**src/rtl/spi_slave_port.sv**
```systemverilog
// SPI mode-0 responder (CPOL=0, CPHA=0, MSB first) running entirely in the clk
// domain. sclk/cs_n/mosi are synchronized and edge-detected. A one-entry TX
// holding buffer feeds the TX shift register. Each completed RX word is
// presented with a single-cycle rx_valid pulse.
module spi_slave_port #(
    parameter int unsigned W           = 32,
    parameter int unsigned SYNC_STAGES = 2
) (
    input  logic         clk,
    input  logic         rst,
    input  logic         sclk,
    input  logic         cs_n,
    input  logic         mosi,
    output logic         miso,
    input  logic [W-1:0] tx_data,
    input  logic         tx_valid,
    output logic         tx_ready,
    output logic [W-1:0] rx_data,
    output logic         rx_valid,
    output logic         tx_underrun,
    output logic         busy
);

    localparam int unsigned CW = (W > 1) ? $clog2(W) : 1;

    typedef enum logic {
        IDLE  = 1'b0,
        SHIFT = 1'b1
    } state_t;

    // Index 0 is the first synchronizer stage. Index SYNC_STAGES-1 is the synchronized
    // value. Index SYNC_STAGES is the history flop used for edge detection.
    logic [SYNC_STAGES:0]   sclk_pipe_q, sclk_pipe_d;
    logic [SYNC_STAGES:0]   cs_pipe_q, cs_pipe_d;
    logic [SYNC_STAGES-1:0] mosi_pipe_q, mosi_pipe_d;

    logic sclk_rise, sclk_fall, cs_fall, cs_rise, mosi_sync;

    state_t         state_q, state_d;
    logic [W-1:0]   tx_shift_q, tx_shift_d;
    logic [W-1:0]   rx_shift_q, rx_shift_d;
    logic [CW-1:0]  bit_cnt_q, bit_cnt_d;
    logic           word_done_q, word_done_d;
    logic [W-1:0]   hold_q, hold_d;
    logic           hold_full_q, hold_full_d;
    logic [W-1:0]   rx_data_q, rx_data_d;
    logic           rx_valid_q, rx_valid_d;
    logic           tx_underrun_q, tx_underrun_d;
    logic           reload;

    // Shift raw pins through the synchronizer chains.
    always_comb begin
        sclk_pipe_d = {sclk_pipe_q[SYNC_STAGES-1:0], sclk};
        cs_pipe_d   = {cs_pipe_q[SYNC_STAGES-1:0], cs_n};
        mosi_pipe_d = {mosi_pipe_q[SYNC_STAGES-2:0], mosi};
    end

    assign sclk_rise = sclk_pipe_q[SYNC_STAGES-1] & ~sclk_pipe_q[SYNC_STAGES];
    assign sclk_fall = ~sclk_pipe_q[SYNC_STAGES-1] & sclk_pipe_q[SYNC_STAGES];
    assign cs_fall   = ~cs_pipe_q[SYNC_STAGES-1] & cs_pipe_q[SYNC_STAGES];
    assign cs_rise   = cs_pipe_q[SYNC_STAGES-1] & ~cs_pipe_q[SYNC_STAGES];
    assign mosi_sync = mosi_pipe_q[SYNC_STAGES-1];

    // Frame FSM, shift registers and holding-buffer bookkeeping.
    always_comb begin
        state_d       = state_q;
        tx_shift_d    = tx_shift_q;
        rx_shift_d    = rx_shift_q;
        bit_cnt_d     = bit_cnt_q;
        word_done_d   = word_done_q;
        hold_d        = hold_q;
        hold_full_d   = hold_full_q;
        rx_data_d     = rx_data_q;
        rx_valid_d    = 1'b0;
        tx_underrun_d = 1'b0;
        reload        = 1'b0;

        case (state_q)
            IDLE: begin
                if (cs_fall) begin
                    state_d     = SHIFT;
                    reload      = 1'b1;
                    bit_cnt_d   = '0;
                    word_done_d = 1'b0;
                end
            end
            SHIFT: begin
                // cs_rise has priority over any sclk edge seen in the same cycle.
                if (cs_rise) begin
                    state_d     = IDLE;
                    tx_shift_d  = '0;
                    bit_cnt_d   = '0;
                    word_done_d = 1'b0;
                end else if (sclk_rise) begin
                    rx_shift_d = {rx_shift_q[W-2:0], mosi_sync};
                    if (bit_cnt_q == CW'(W - 1)) begin
                        rx_data_d   = {rx_shift_q[W-2:0], mosi_sync};
                        rx_valid_d  = 1'b1;
                        bit_cnt_d   = '0;
                        word_done_d = 1'b1;
                    end else begin
                        bit_cnt_d = bit_cnt_q + 1'b1;
                    end
                end else if (sclk_fall) begin
                    if (word_done_q) begin
                        reload      = 1'b1;
                        word_done_d = 1'b0;
                    end else begin
                        tx_shift_d = tx_shift_q << 1;
                    end
                end
            end
            default: state_d = IDLE;
        endcase

        // A reload checks the buffer state from before this cycle's handshake.
        // A word accepted in the same cycle therefore waits for the next word.
        if (reload) begin
            if (hold_full_q) begin
                tx_shift_d  = hold_q;
                hold_full_d = 1'b0;
            end else begin
                tx_shift_d    = '0;
                tx_underrun_d = 1'b1;
            end
        end

        if (tx_valid && tx_ready) begin
            hold_d      = tx_data;
            hold_full_d = 1'b1;
        end
    end

    // State and datapath registers with asynchronous active-high reset.
    always_ff @(posedge clk or posedge rst) begin
        if (rst) begin
            sclk_pipe_q   <= '0;
            cs_pipe_q     <= '0;
            mosi_pipe_q   <= '0;
            state_q       <= IDLE;
            tx_shift_q    <= '0;
            rx_shift_q    <= '0;
            bit_cnt_q     <= '0;
            word_done_q   <= 1'b0;
            hold_q        <= '0;
            hold_full_q   <= 1'b0;
            rx_data_q     <= '0;
            rx_valid_q    <= 1'b0;
            tx_underrun_q <= 1'b0;
        end else begin
            sclk_pipe_q   <= sclk_pipe_d;
            cs_pipe_q     <= cs_pipe_d;
            mosi_pipe_q   <= mosi_pipe_d;
            state_q       <= state_d;
            tx_shift_q    <= tx_shift_d;
            rx_shift_q    <= rx_shift_d;
            bit_cnt_q     <= bit_cnt_d;
            word_done_q   <= word_done_d;
            hold_q        <= hold_d;
            hold_full_q   <= hold_full_d;
            rx_data_q     <= rx_data_d;
            rx_valid_q    <= rx_valid_d;
            tx_underrun_q <= tx_underrun_d;
        end
    end

    assign tx_ready    = ~hold_full_q;
    assign busy        = (state_q == SHIFT);
    assign miso        = (state_q == SHIFT) ? tx_shift_q[W-1] : 1'b0;
    assign rx_data     = rx_data_q;
    assign rx_valid    = rx_valid_q;
    assign tx_underrun = tx_underrun_q;

endmodule

```
**config.mk**
```make
export PLATFORM = ihp-sg13g2
export DESIGN_NAME = spi_slave_port
export DESIGN_NICKNAME = d
export VERILOG_FILES = /design/src/rtl/spi_slave_port.sv
export SDC_FILE = /design/constraint.sdc
export NUM_CORES = 1
export LEC_CHECK = 0
export BUFFER_PORTS_ARGS = -buffer_cell sg13g2_buf_2
export CORE_UTILIZATION = 38
export CTS_CLUSTER_SIZE = 6
export DETAILED_ROUTE_END_ITERATION = 7
export GPL_ROUTABILITY_DRIVEN = 0
export PLACE_DENSITY = 0.61
export SKIP_CTS_REPAIR_TIMING = 1
export SLEW_MARGIN = 20
export SYNTH_ARGS = -nofsm -noshare
export SYNTH_HDL_FRONTEND = slang
export SYNTH_SLANG_ARGS = --single-unit
```
**constraint.sdc**
```tcl
create_clock -name clk -period 4.3 [get_ports clk]
set_input_delay 1.075 -clock clk [delete_from_list [all_inputs] [get_ports clk]]
set_output_delay 1.075 -clock clk [all_outputs]
set_load 0.05 [all_outputs]
```
Yosys cells after proc, flatten, opt, wreduce, memory -nomap -nowiden --
Index checks and enable logic that the tools add are counted.
Word-level totals: register bits after elaboration 145, bits of input ports 38, output and inout bits 37, word-level logic and storage cells 76
Cells by class: add/sub/neg operators 1, equal/unequal tests 7, muxes and demuxes 35, bitwise operators 11, reductions and logical operators 9
Operators by type and width (count):
- $mux 32 | 7
- $mux 1 | 20
- $mux 5 | 4
- $pmux 5 s2 | 1
- $reduce_and 4->1 | 2
- $not 1->1 | 7
- $pmux 1 s2 | 3
- $reduce_and 3->1 | 2
- $add 5x1->5 const B | 1
- $eq 5x5->1 const B | 1
- $and 1x1->1 | 4
- $ne 4x3->1 const B | 1
- $ne 4x4->1 const B | 1
- $reduce_bool 2->1 | 2
- $ne 3x1->1 const B | 1
- $ne 3x2->1 const B | 1
- $ne 3x3->1 const B | 1
- $reduce_bool 3->1 | 1
- $ne 2x2->1 const B | 1
- $reduce_and 2->1 | 1
- $logic_and 1x1->1 | 1

Longest topological paths before layout --
Gate-level depths: netlist (run 1).
depth in word-level cells 8, depth in mapped cells 8, depth with buffers taken out 4

Worst setup path after synthesis (run 1) --
OpenSTA, ideal clock, no wires.
path kind register to output, from reg state_q, in the netlist busy, to out miso, arrival 0.858 ns, data required time 3.225 ns, path slack 2.367 ns, cell stages (with the launch flop) 4, buffers on the path 1, path through dfrbpq_1 > buf_8 > inv_1 > nor2_1
On the way: cells in the longest elaborated chain, start to end 1
Ends and longest elaborated chain:
- from (decl) | RTL line 39 | state_t state_q, state_d;
- from (signal assigned) | RTL line 154 | state_q <= state_d;
- $mux 1 | RTL line 169 | assign miso = (state_q == SHIFT) ? tx_shift_q[W-1] : 1'b0;
- to (decl) | RTL line 14 | output logic miso,
Every way passes these cells.

Final worst setup path (run 1) --
Ends and elaborated chain as after synthesis.

==> results of run 1 <==
[area by class of cell]
class,count,area share
Multi-Input combinational cell,276,0.2616
Inverter,36,0.01442
Clock inverter,15,0.006007
Timing Repair Buffer,140,0.08463
Sequential cell,145,0.5226
Clock buffer,49,0.1107
[stage by stage]
step	total power, W	utilization
2_1_floorplan	0.002417	-
3_5_place_dp	0.002474	0.4062
5_1_grt	0.004178	0.4599
4_1_cts	0.004063	0.4599
6_report	0.004038	0.4599
3_3_place_gp	0.002463	0.4062
[cell usage after synthesis]
library cell    n
nand2b_1        1
nand4_1         1
mux2_1        100
nor2b_2         2
nand3b_1        2
o21ai_1        37
nand3_1         4
nor2_2          2
xor2_1          1
nor2b_1         2
a22oi_1        63
nor2_1          6
and3_1          3
and2_1         37
and2_2          1
buf_4           4
inv_1          36
buf_1           4
nand2_1         5
a21oi_1         6
nand2b_2        1
nand2_2         1
dfrbpq_1      145
buf_2          22
buf_16          6
a221oi_1        1
buf_8           5
[cells by family after synthesis]
kind of cell	Yosys count	share of synthesized area
AOI/OAI and AO/OA	107	0.09437
xor gates and xnor gates	1	0.001259
buffers and inverters	77	0.07569
DFF	145	0.6161
muxes	100	0.1574
and+or+nand+nor	68	0.05523
[power groups by stage]
stage / clock network (W) / registers [W] / logic, W
global route: 0.00167 / 0.00220 / 0.000317
floorplan: 0 / 0.00217 / 0.000244
detailed placement: 0 / 0.00219 / 0.000283
finish: 0.00158 / 0.00217 / 0.000285
global placement: 0 / 0.00219 / 0.000276
CTS: 0.00160 / 0.00218 / 0.000285
[final timing paths]
path,endpoint,depth (start not counted),from
worst max-delay path,miso,4,busy
worst min-delay path,cs_pipe_q[1],0,cs_pipe_q[0]
worst max register to register,rx_data[17],6,cs_pipe_q[2]
worst min register to register,cs_pipe_q[1],0,cs_pipe_q[0]
max in group asynchronous,tx_shift_q[24],6,rst
min in group asynchronous,rx_data[16],2,rst
[sequential cells by signal, indices dropped and copies added (netlist names)]
signal and cells:
bit_cnt_q 5, busy 1, cs_pipe_q 3, hold_full_q 1
hold_q 32, mosi_pipe_q 2, rx_data 32, rx_shift_q 31
rx_valid 1, sclk_pipe_q 3, tx_shift_q 32, tx_underrun 1
word_done_q 1
[worst max-delay path: stages, from the launching register on]
cell and delay (ns):
dfrbpq_1 0.22, buf_1 0.17, inv_1 0.11, nor2_1 0.08, buf_2 0.16
[routing by layer]
metal / vias to the layer above / part of all wire / GRT usage
Metal1: 2188 / - / -
Metal2: 1842 / 0.52 / 0.1341
Metal3: 48 / 0.47 / 0.09522
Metal4: 0 / 0.011 / 0
Metal5: - / 0 / 0
==> results.md, run 1 <==
- F_max: 460.3 MHz
- Die height: 209.2 microns
- Warnings, synthesis: 1
- Switch share: 0.1678
- DR vias: 4078
- Area leader, netlist: dfrbpq_1
- Tapcell count: 0
- Placed Area: 0.01201 sq mm
- Internal power: 0.003359 W
- Pre-CTS WS: 1.830 ns
- Core area: 0.02956 sq mm
- Pre-Repair DR Iteration Count: 4
- Antenna violations before repair: 0
- FF+latch area: 0.007103 sq mm
- Antenna viol nets, final: 0
- Outcome: finished with violations
- Syn nets: 536
- Iteration-0 DRC Markers: 131
- TritonCTS Sinks: 145
- Syn_area_per_cell: 23.16 sq um
- Area Overhead vs Synth: 17.86%
- Total gr overflow: 0
- Clock power frac: 0.391
- Filler Cell Count: 1665
- Setup crit end kind: primary output
- Transition time of the tightest slew-check pin: 0.4663 ns
- Reg power frac: 0.538
- Max_slew headroom: 0.8140
- Tot GR Track Use: 0.05636
- Max cap viols: 0
- Worst hold slack: 0.1930 ns
- Chip width: 209.2 microns
- Reg-to-reg setup timing slack: 2.46 ns
- Residual DRC: 0
- Final setup viols: 0
- Fin Setup TNS: 0 ns
- Worst hold path class: flop to flop
- Vias per cell: 6.169
- Cell Area, Synth: 0.01153 sq mm
- Finished Layout Cells: 661
- CTS tree: built
- Metal3 WL post-DR: 8430 microns
- Cell Rows: 45
- Max-fanout violation count: 1
- Most common cell after layout, fill and taps aside: dfrbpq_1
- Vias in the first global route: 4437
- Kind of critical path: flop to primary output
- RSZ-0062 raised after global routing: no
- Final #Nets: 686
- Largest fanout on the critical path: 7
- Failing checks: fanout limit
- Metal2 WL: 9421 microns
- Net Switching: 0.0006773 W
- Routed len/inst: 27.31 microns
- Worst EP arrival: 1.10 ns
- Max VDD drop: 3.062 mV
- Number of instances in the placed design: 597
- Initial cell density of the core: 0.3902
- CTS Buffer Depth: 3
- CP startpoint kind: flop
- Synth Register Bits: 145
- Reg clk slew, reported paths: 0.03 ns
- CTS H-tree depth: 5
- Worst Skew: 0.008731 ns
- Root buf cell: buf_8
- Routed Wire Length: 18050 microns
- Count of cell types in the netlist: 27
- Area taken by multi-input logic gates: 0.003556 sq mm
- Post-synthesis sequential area ratio: 0.6161
- First-pass GRT wire length: 29050 microns
- Port bufs: 74
- Post-route design area: 0.01359 sq mm
- Worst Path Required: 3.22 ns
- HPWL after DPL: 13210 microns
- Yosys top cell area share: 0.6161
- Slew Limit Fails: 0
- CTS buffer count: 49
- Most frequent cells in the layout: dfrbpq_1 (145), mux2_1 (100), buf_2 (74)
- Worst Setup Slack, final: 2.127 ns
- Cells after synthesis: 498
- Top-level port count: 75
- Clock Latency Late Sink: 0.37 ns
- Diodes inserted: 0
- Share of layout cells above drive strength 1: 0.1967
- Hold Fails Final Rpt: 0
- Logic pwr share: 0.071
- Main area contributors after synthesis: dfrbpq_1 (62%), mux2_1 (16%), a22oi_1 (5.9%), and2_1 (2.9%), o21ai_1 (2.9%)
- PwrDens: 297.1 mW/mm^2
- Die area: 0.04377 sq mm
- Pleak: 1100 nW
- Largest net degree at the start of global routing: 17
- Tmin final: 2.173 ns
- Final Cycle Share: 0.5053
- Metal4 wire len: 198 microns
Note: power is estimated with default switching activity, not from simulation.
==> inputs of run 2 (changes only) <==
==> constraint.sdc (replaced) <==
create_clock -name clk -period 2 [get_ports clk]
set_input_delay 0.5 -clock clk [delete_from_list [all_inputs] [get_ports clk]]
set_output_delay 0.5 -clock clk [all_outputs]
set_load 0.05 [all_outputs]
==> run 2 against run 1 <==
- the flow still finishes with violations (fanout limit)
- clock power is 120% higher
- register-to-register slack worse by 2.0 ns
- final cell count is 2.1% higher
- sequential cell count stayed put
- cell area is 0.80% higher
- non-clock buffer count is 14 higher
- routed wire length is 0.52% higher
- count of clock-buffer cells in the layout stayed put
- sequential share of layout area is 0.42 points lower
- utilization is 0.37 points higher
- critical path type is now flop to flop
- largest power group unchanged
- highest routed layer unchanged
==> results.md, run 2 (synthesis results as in run 1) <==
- Largest fanout on the critical path: 8
- Pre-Repair DR Iteration Count: 4
- Share of layout cells above drive strength 1: 0.1985
- Die area: 0.04377 sq mm
- Worst reg2reg path startpoint: cs_pipe_q[1]
- Largest net degree at the start of global routing: 17
- Pleak: 1096 nW
- Most frequent cells in the layout: dfrbpq_1 (145), mux2_1 (100), buf_2 (77), buf_1 (77), a22oi_1 (63)
- Port bufs: 74
- CTS tree: built
- Largest delay contributor family on the critical path: buffers and inverters
- Worst hold start: sclk_pipe_q[0]
- Antenna violations before repair: 0
- Worst Hold Endpoint: sclk_pipe_q[1]
- Final setup viols: 0
- Tot GR Track Use: 0.05750
- Routed Wire Length: 18140 microns
- Tmin final: 1.573 ns
- Max VDD drop: 9.198 mV
- CTS buffer count: 49
- Critical path's slowest cell: o21ai_1
- Top-level port count: 75
- Chip width: 209.2 microns
- Reg2reg path depth: 7
- Tapcell count: 0
- Clock Latency Late Sink: 0.37 ns
- Most common cell after layout, fill and taps aside: dfrbpq_1
- Critical Path Max Stage Delay: 0.31 ns
- Root buf cell: buf_8
- Setup crit end kind: flop
- Failing checks: fanout limit
- Fin Setup TNS: 0 ns
- Reg clk slew, reported paths: 0.03 ns
- Iteration-0 DRC Markers: 135
- Area Overhead vs Synth: 18.80%
- DR vias: 4099
- Worst reg2reg endpoint: tx_shift_q[5]
- Worst hold path class: flop to flop
- Antenna viol nets, final: 0
- Reg-to-reg setup timing slack: 0.43 ns
- Outcome: finished with violations
- Core area: 0.02956 sq mm
- Worst EP arrival: 1.81 ns
- Worst Skew: 0.006386 ns
- CTS Buffer Depth: 3
- Max cap viols: 0
- PwrDens: 635.0 mW/mm^2
- F_max: 635.8 MHz
- Vias in the first global route: 4503
- Pwr Total: 0.008700 W
- Vias per cell: 6.073
- Kind of critical path: flop to flop
- CP bufs+invs: 3
- Max_slew headroom: 0.7984
- RSZ-0062 raised after global routing: no
- Worst path cell trace: nor2b_2 > o21ai_1 > buf_1 > buf_1 > buf_1 > a22oi_1 > a22oi_1
- WHS Path Cells: 0
- First-pass GRT wire length: 29690 microns
- CP startpoint kind: flop
- Cell Rows: 45
- Diodes inserted: 0
- TritonCTS Sinks: 145
- Most frequent cell on the critical path: buf_1
- Transition time of the tightest slew-check pin: 0.5054 ns
- Worst Path Required: 2.23 ns
- CTS H-tree depth: 5
- Final Cycle Share: 0.7864
- Residual DRC: 0
- Slew Limit Fails: 0
- Final #Nets: 700
- HPWL after DPL: 13420 microns
- Max-fanout violation count: 1
- Total gr overflow: 0
- Hold Fails Final Rpt: 0
- Routed len/inst: 26.88 microns
- Initial cell density of the core: 0.3902
- Die height: 209.2 microns
## run 2: worst max path at each step
stage	cells after the start	slack, ns	startpoint	to
4_1_cts	7	0.42	cs_pipe_q[1]	tx_shift_q[5]
3_3_place_gp	7	0.49	cs_pipe_q[1]	tx_shift_q[15]
3_5_place_dp	7	0.43	cs_pipe_q[1]	tx_shift_q[11]
6_report	7	0.43	cs_pipe_q[1]	tx_shift_q[5]
5_1_grt	7	0.27	cs_pipe_q[1]	tx_shift_q[5]
2_1_floorplan	1	0.03	rst	bit_cnt_q[0]
## run 2: routing by layer
| metal | up-vias | wire, microns | global-route usage | part of all wire |
|---|---|---|---|---|
| Metal4 | 0 | 220 | 0 | 0.012 |
| Metal1 | 2218 | - | - | - |
| Metal3 | 44 | 8353 | 0.09453 | 0.46 |
| Metal2 | 1837 | 9569 | 0.1402 | 0.53 |
| Metal5 | - | 0 | 0 | 0 |
## run 2: through the flow
step                      hold WS (ns)  setup slack, ns  instances  cell area [sq um]    util
after floorplan                 0.1836          0.02959        498              11530       -
after global placement          0.1911           0.4941        611              12110  0.4099
after detailed placement        0.1947           0.4309        611              12110  0.4099
after CTS                       0.1881           0.4241        675              13700  0.4635
after global routing            0.1897           0.2700        675              13700  0.4635
final                           0.1967           0.4271        675              13700  0.4635
## run 2: worst register-to-register path, stage delays in order, from the launching register on
cell      delay, ns
dfrbpq_1       0.23
nor2b_2        0.14
o21ai_1        0.31
buf_1          0.22
buf_1          0.15
buf_1          0.19
a22oi_1        0.11
a22oi_1        0.09
## run 2: layout make-up
| cell class | instances | area, sq um |
|---|---|---|
| fill | 1661 | 15860 |
| sequential | 145 | 7103 |
| multi-input combinational | 276 | 3556 |
| clock buffer | 49 | 1504 |
| timing repair buffer | 154 | 1257 |
| inverter | 36 | 197.8 |
| clock inverter | 15 | 81.65 |
## run 2: report_power, final
group / total (W) / switching (W) / internal [W]
clock network: 0.00341 / 0.00102 / 0.00239
registers: 0.00468 / 0.000167 / 0.00451
logic: 0.000615 / 0.000285 / 0.000330
==> inputs of run 3 (changes only) <==
--- a/config.mk
+++ b/config.mk
@@ -5,6 +5,7 @@
 export SDC_FILE = /design/constraint.sdc
 export NUM_CORES = 1
 export LEC_CHECK = 0
+export ABC_AREA = 1
 export BUFFER_PORTS_ARGS = -buffer_cell sg13g2_buf_2
 export CORE_UTILIZATION = 38
 export CTS_CLUSTER_SIZE = 6
==> constraint.sdc (replaced) <==
create_clock -name clk -period 1.6 [get_ports clk]
set_input_delay 0.4 -clock clk [delete_from_list [all_inputs] [get_ports clk]]
set_output_delay 0.4 -clock clk [all_outputs]
set_load 0.05 [all_outputs]
==> run 3 against run 2 <==
- the run still ends with fanout limit unresolved
- area after synthesis grew 1.6%
- count of clock-buffer cells in the layout is the same
- die area grew 1.3%
- register-to-register slack lost 0.11 ns
- setup slack lost 0.11 ns
- synthesized cell count grew 36%
- critical path type is now flop to primary output
==> results.md, run 3 <==
- Outcome: finished with violations
- Failing checks: fanout limit
- Vias in the first global route: 4912
- Filler Cell Count: 1786
- Routed len/inst: 20.98 microns
- Die height: 210.6 microns
- Final Util: 0.4627
- CP startpoint kind: flop
- F_max: 778.1 MHz
- Slew Limit Fails: 0
- Most frequent cells in the layout: nand2_1 (169), dfrbpq_1 (145), inv_1 (89)
- Worst Skew: 0.005422 ns
- Clock Latency Late Sink: 0.37 ns
- CTS Buffer Depth: 3
- Chip width: 210.6 microns
- Yosys top cell area share: 0.6064
- Worst hold slack: 0.1170 ns
- Cell Area, Synth: 0.01171 sq mm
- Pre-Repair DR Iteration Count: 4
- Main synth FF type: dfrbpq_1
- Port bufs: 74
- Worst Setup Slack, final: 0.3149 ns
- HPWL after DPL: 13110 microns
- PwrDens: 820.6 mW/mm^2
- Core area: 0.03046 sq mm
- Share of layout cells above drive strength 1: 0.1663
- Post-synthesis sequential area ratio: 0.6064
- Area leader, netlist: dfrbpq_1
- Count of cell types in the netlist: 20
- Reg clk slew, reported paths: 0.03 ns
- Most common cell after layout, fill and taps aside: nand2_1
- Hold Fails Final Rpt: 0
- Top-level port count: 75
- Worst EP arrival: 0.89 ns
- CTS H-tree depth: 5
- Most instantiated cells after synthesis: nand2_1 (169), dfrbpq_1 (145), inv_1 (75)
- CTS buffer count: 49
- Syn nets: 715
- Largest net degree at the start of global routing: 17
- Synth Register Bits: 145
- Max cap viols: 0
- Final Cycle Share: 0.8032
- Tmin final: 1.285 ns
- Warnings, synthesis: 1
- Syn_area_per_cell: 17.30 sq um
- Cell Rows: 46
- Main area contributors after synthesis: dfrbpq_1 (61%), nand2_1 (10%), o21ai_1 (5.0%), mux2_1 (5.0%), nor2b_1 (4.9%)
- Tapcell count: 0
- Largest fanout on the critical path: 5
- Die area: 0.04434 sq mm
- Antenna violations before repair: 0
- Setup crit end kind: primary output
- RSZ-0062 raised after global routing: no
- Iteration-0 DRC Markers: 107
- Worst Path Required: 1.20 ns
- TritonCTS Sinks: 145
- DR vias: 4515
- Count leader, synth: nand2_1
- Pre-CTS WS: 0.3228 ns
- Routed Wire Length: 18050 microns
- Worst hold path class: primary input to flop
- Root buf cell: buf_8
- Pleak: 1112 nW
- Kind of critical path: flop to primary output
- Max VDD drop: 17.71 mV
- Residual DRC: 0
- Final setup viols: 0
- Final #Nets: 885
- First-pass GRT wire length: 29580 microns
- Transition time of the tightest slew-check pin: 0.3707 ns
- Total gr overflow: 0
- Antenna viol nets, final: 0
- Max_slew headroom: 0.8522
- Initial cell density of the core: 0.3845
- Fin Setup TNS: 0 ns
- Max-fanout violation count: 1
- CTS tree: built
- Area Overhead vs Synth: 20.34%
- Diodes inserted: 0
- Cells after synthesis: 677
- Tot GR Track Use: 0.05700
- Vias per cell: 5.250
[run 3: cell type report]
class,instances,area [sq um],share of cell area
flip-flops and latches,145,7103,0.5039
multi-input cells,420,3700,0.2625
clock buffers,49,1504,0.1067
repair buffers,154,1279,0.09074
inverters,77,428.2,0.03038
clock inverters,15,81.65,0.005792
[run 3: layer usage]
| layer | routed length, microns | track usage |
|---|---|---|
| Metal5 | 5 | 0 |
| Metal4 | 88 | 0 |
| Metal3 | 8343 | 0.09557 |
| Metal2 | 9609 | 0.1366 |
[run 3: kinds of logic (layout without fill, tap and decap cells)]
| family | Yosys count | count (layout) | synth area share |
|---|---|---|---|
| compound gates | 74 | 74 | 0.05809 |
| buf+inv | 112 | 295 | 0.07776 |
| simple gates | 314 | 314 | 0.2082 |
| flops | 145 | 145 | 0.6064 |
| mux | 32 | 32 | 0.04957 |
[run 3: final timing paths]
path                            slack [ns]  cells past startpoint      startpoint        endpoint
worst max register to register        0.32                      8    cs_pipe_q[2]  rx_shift_q[16]
max in group asynchronous             0.86                      4             rst  rx_shift_q[21]
worst min register to register        0.19                      0  mosi_pipe_q[0]  mosi_pipe_q[1]
worst max-delay path                  0.31                      3            busy            miso
min in group asynchronous             0.27                      2             rst  tx_shift_q[27]
worst min-delay path                  0.12                      1            sclk  sclk_pipe_q[0]
[run 3: worst max-delay path, stage by stage (launching register included)]
cell and delay, ns:
dfrbpq_1 0.22, nand2_1 0.10, inv_1 0.05, buf_2 0.14
[run 3: through the flow]
| stage | std cells | power, W | instance area (sq um) |
|---|---|---|---|
| 2_1_floorplan | 677 | 0.007070 | 11720 |
| 3_3_place_gp | 796 | 0.007330 | 12510 |
| 3_5_place_dp | 796 | 0.007339 | 12510 |
| 4_1_cts | 860 | 0.01166 | 14100 |
| 5_1_grt | 860 | 0.01204 | 14100 |
| 6_report | 860 | 0.01157 | 14100 |
[run 3: report_power, final]
part           switching (W)  internal, W
Combinational       0.000567     0.000676
Sequential          0.000190      0.00585
Clock                0.00129      0.00299
Total                0.00205      0.00952
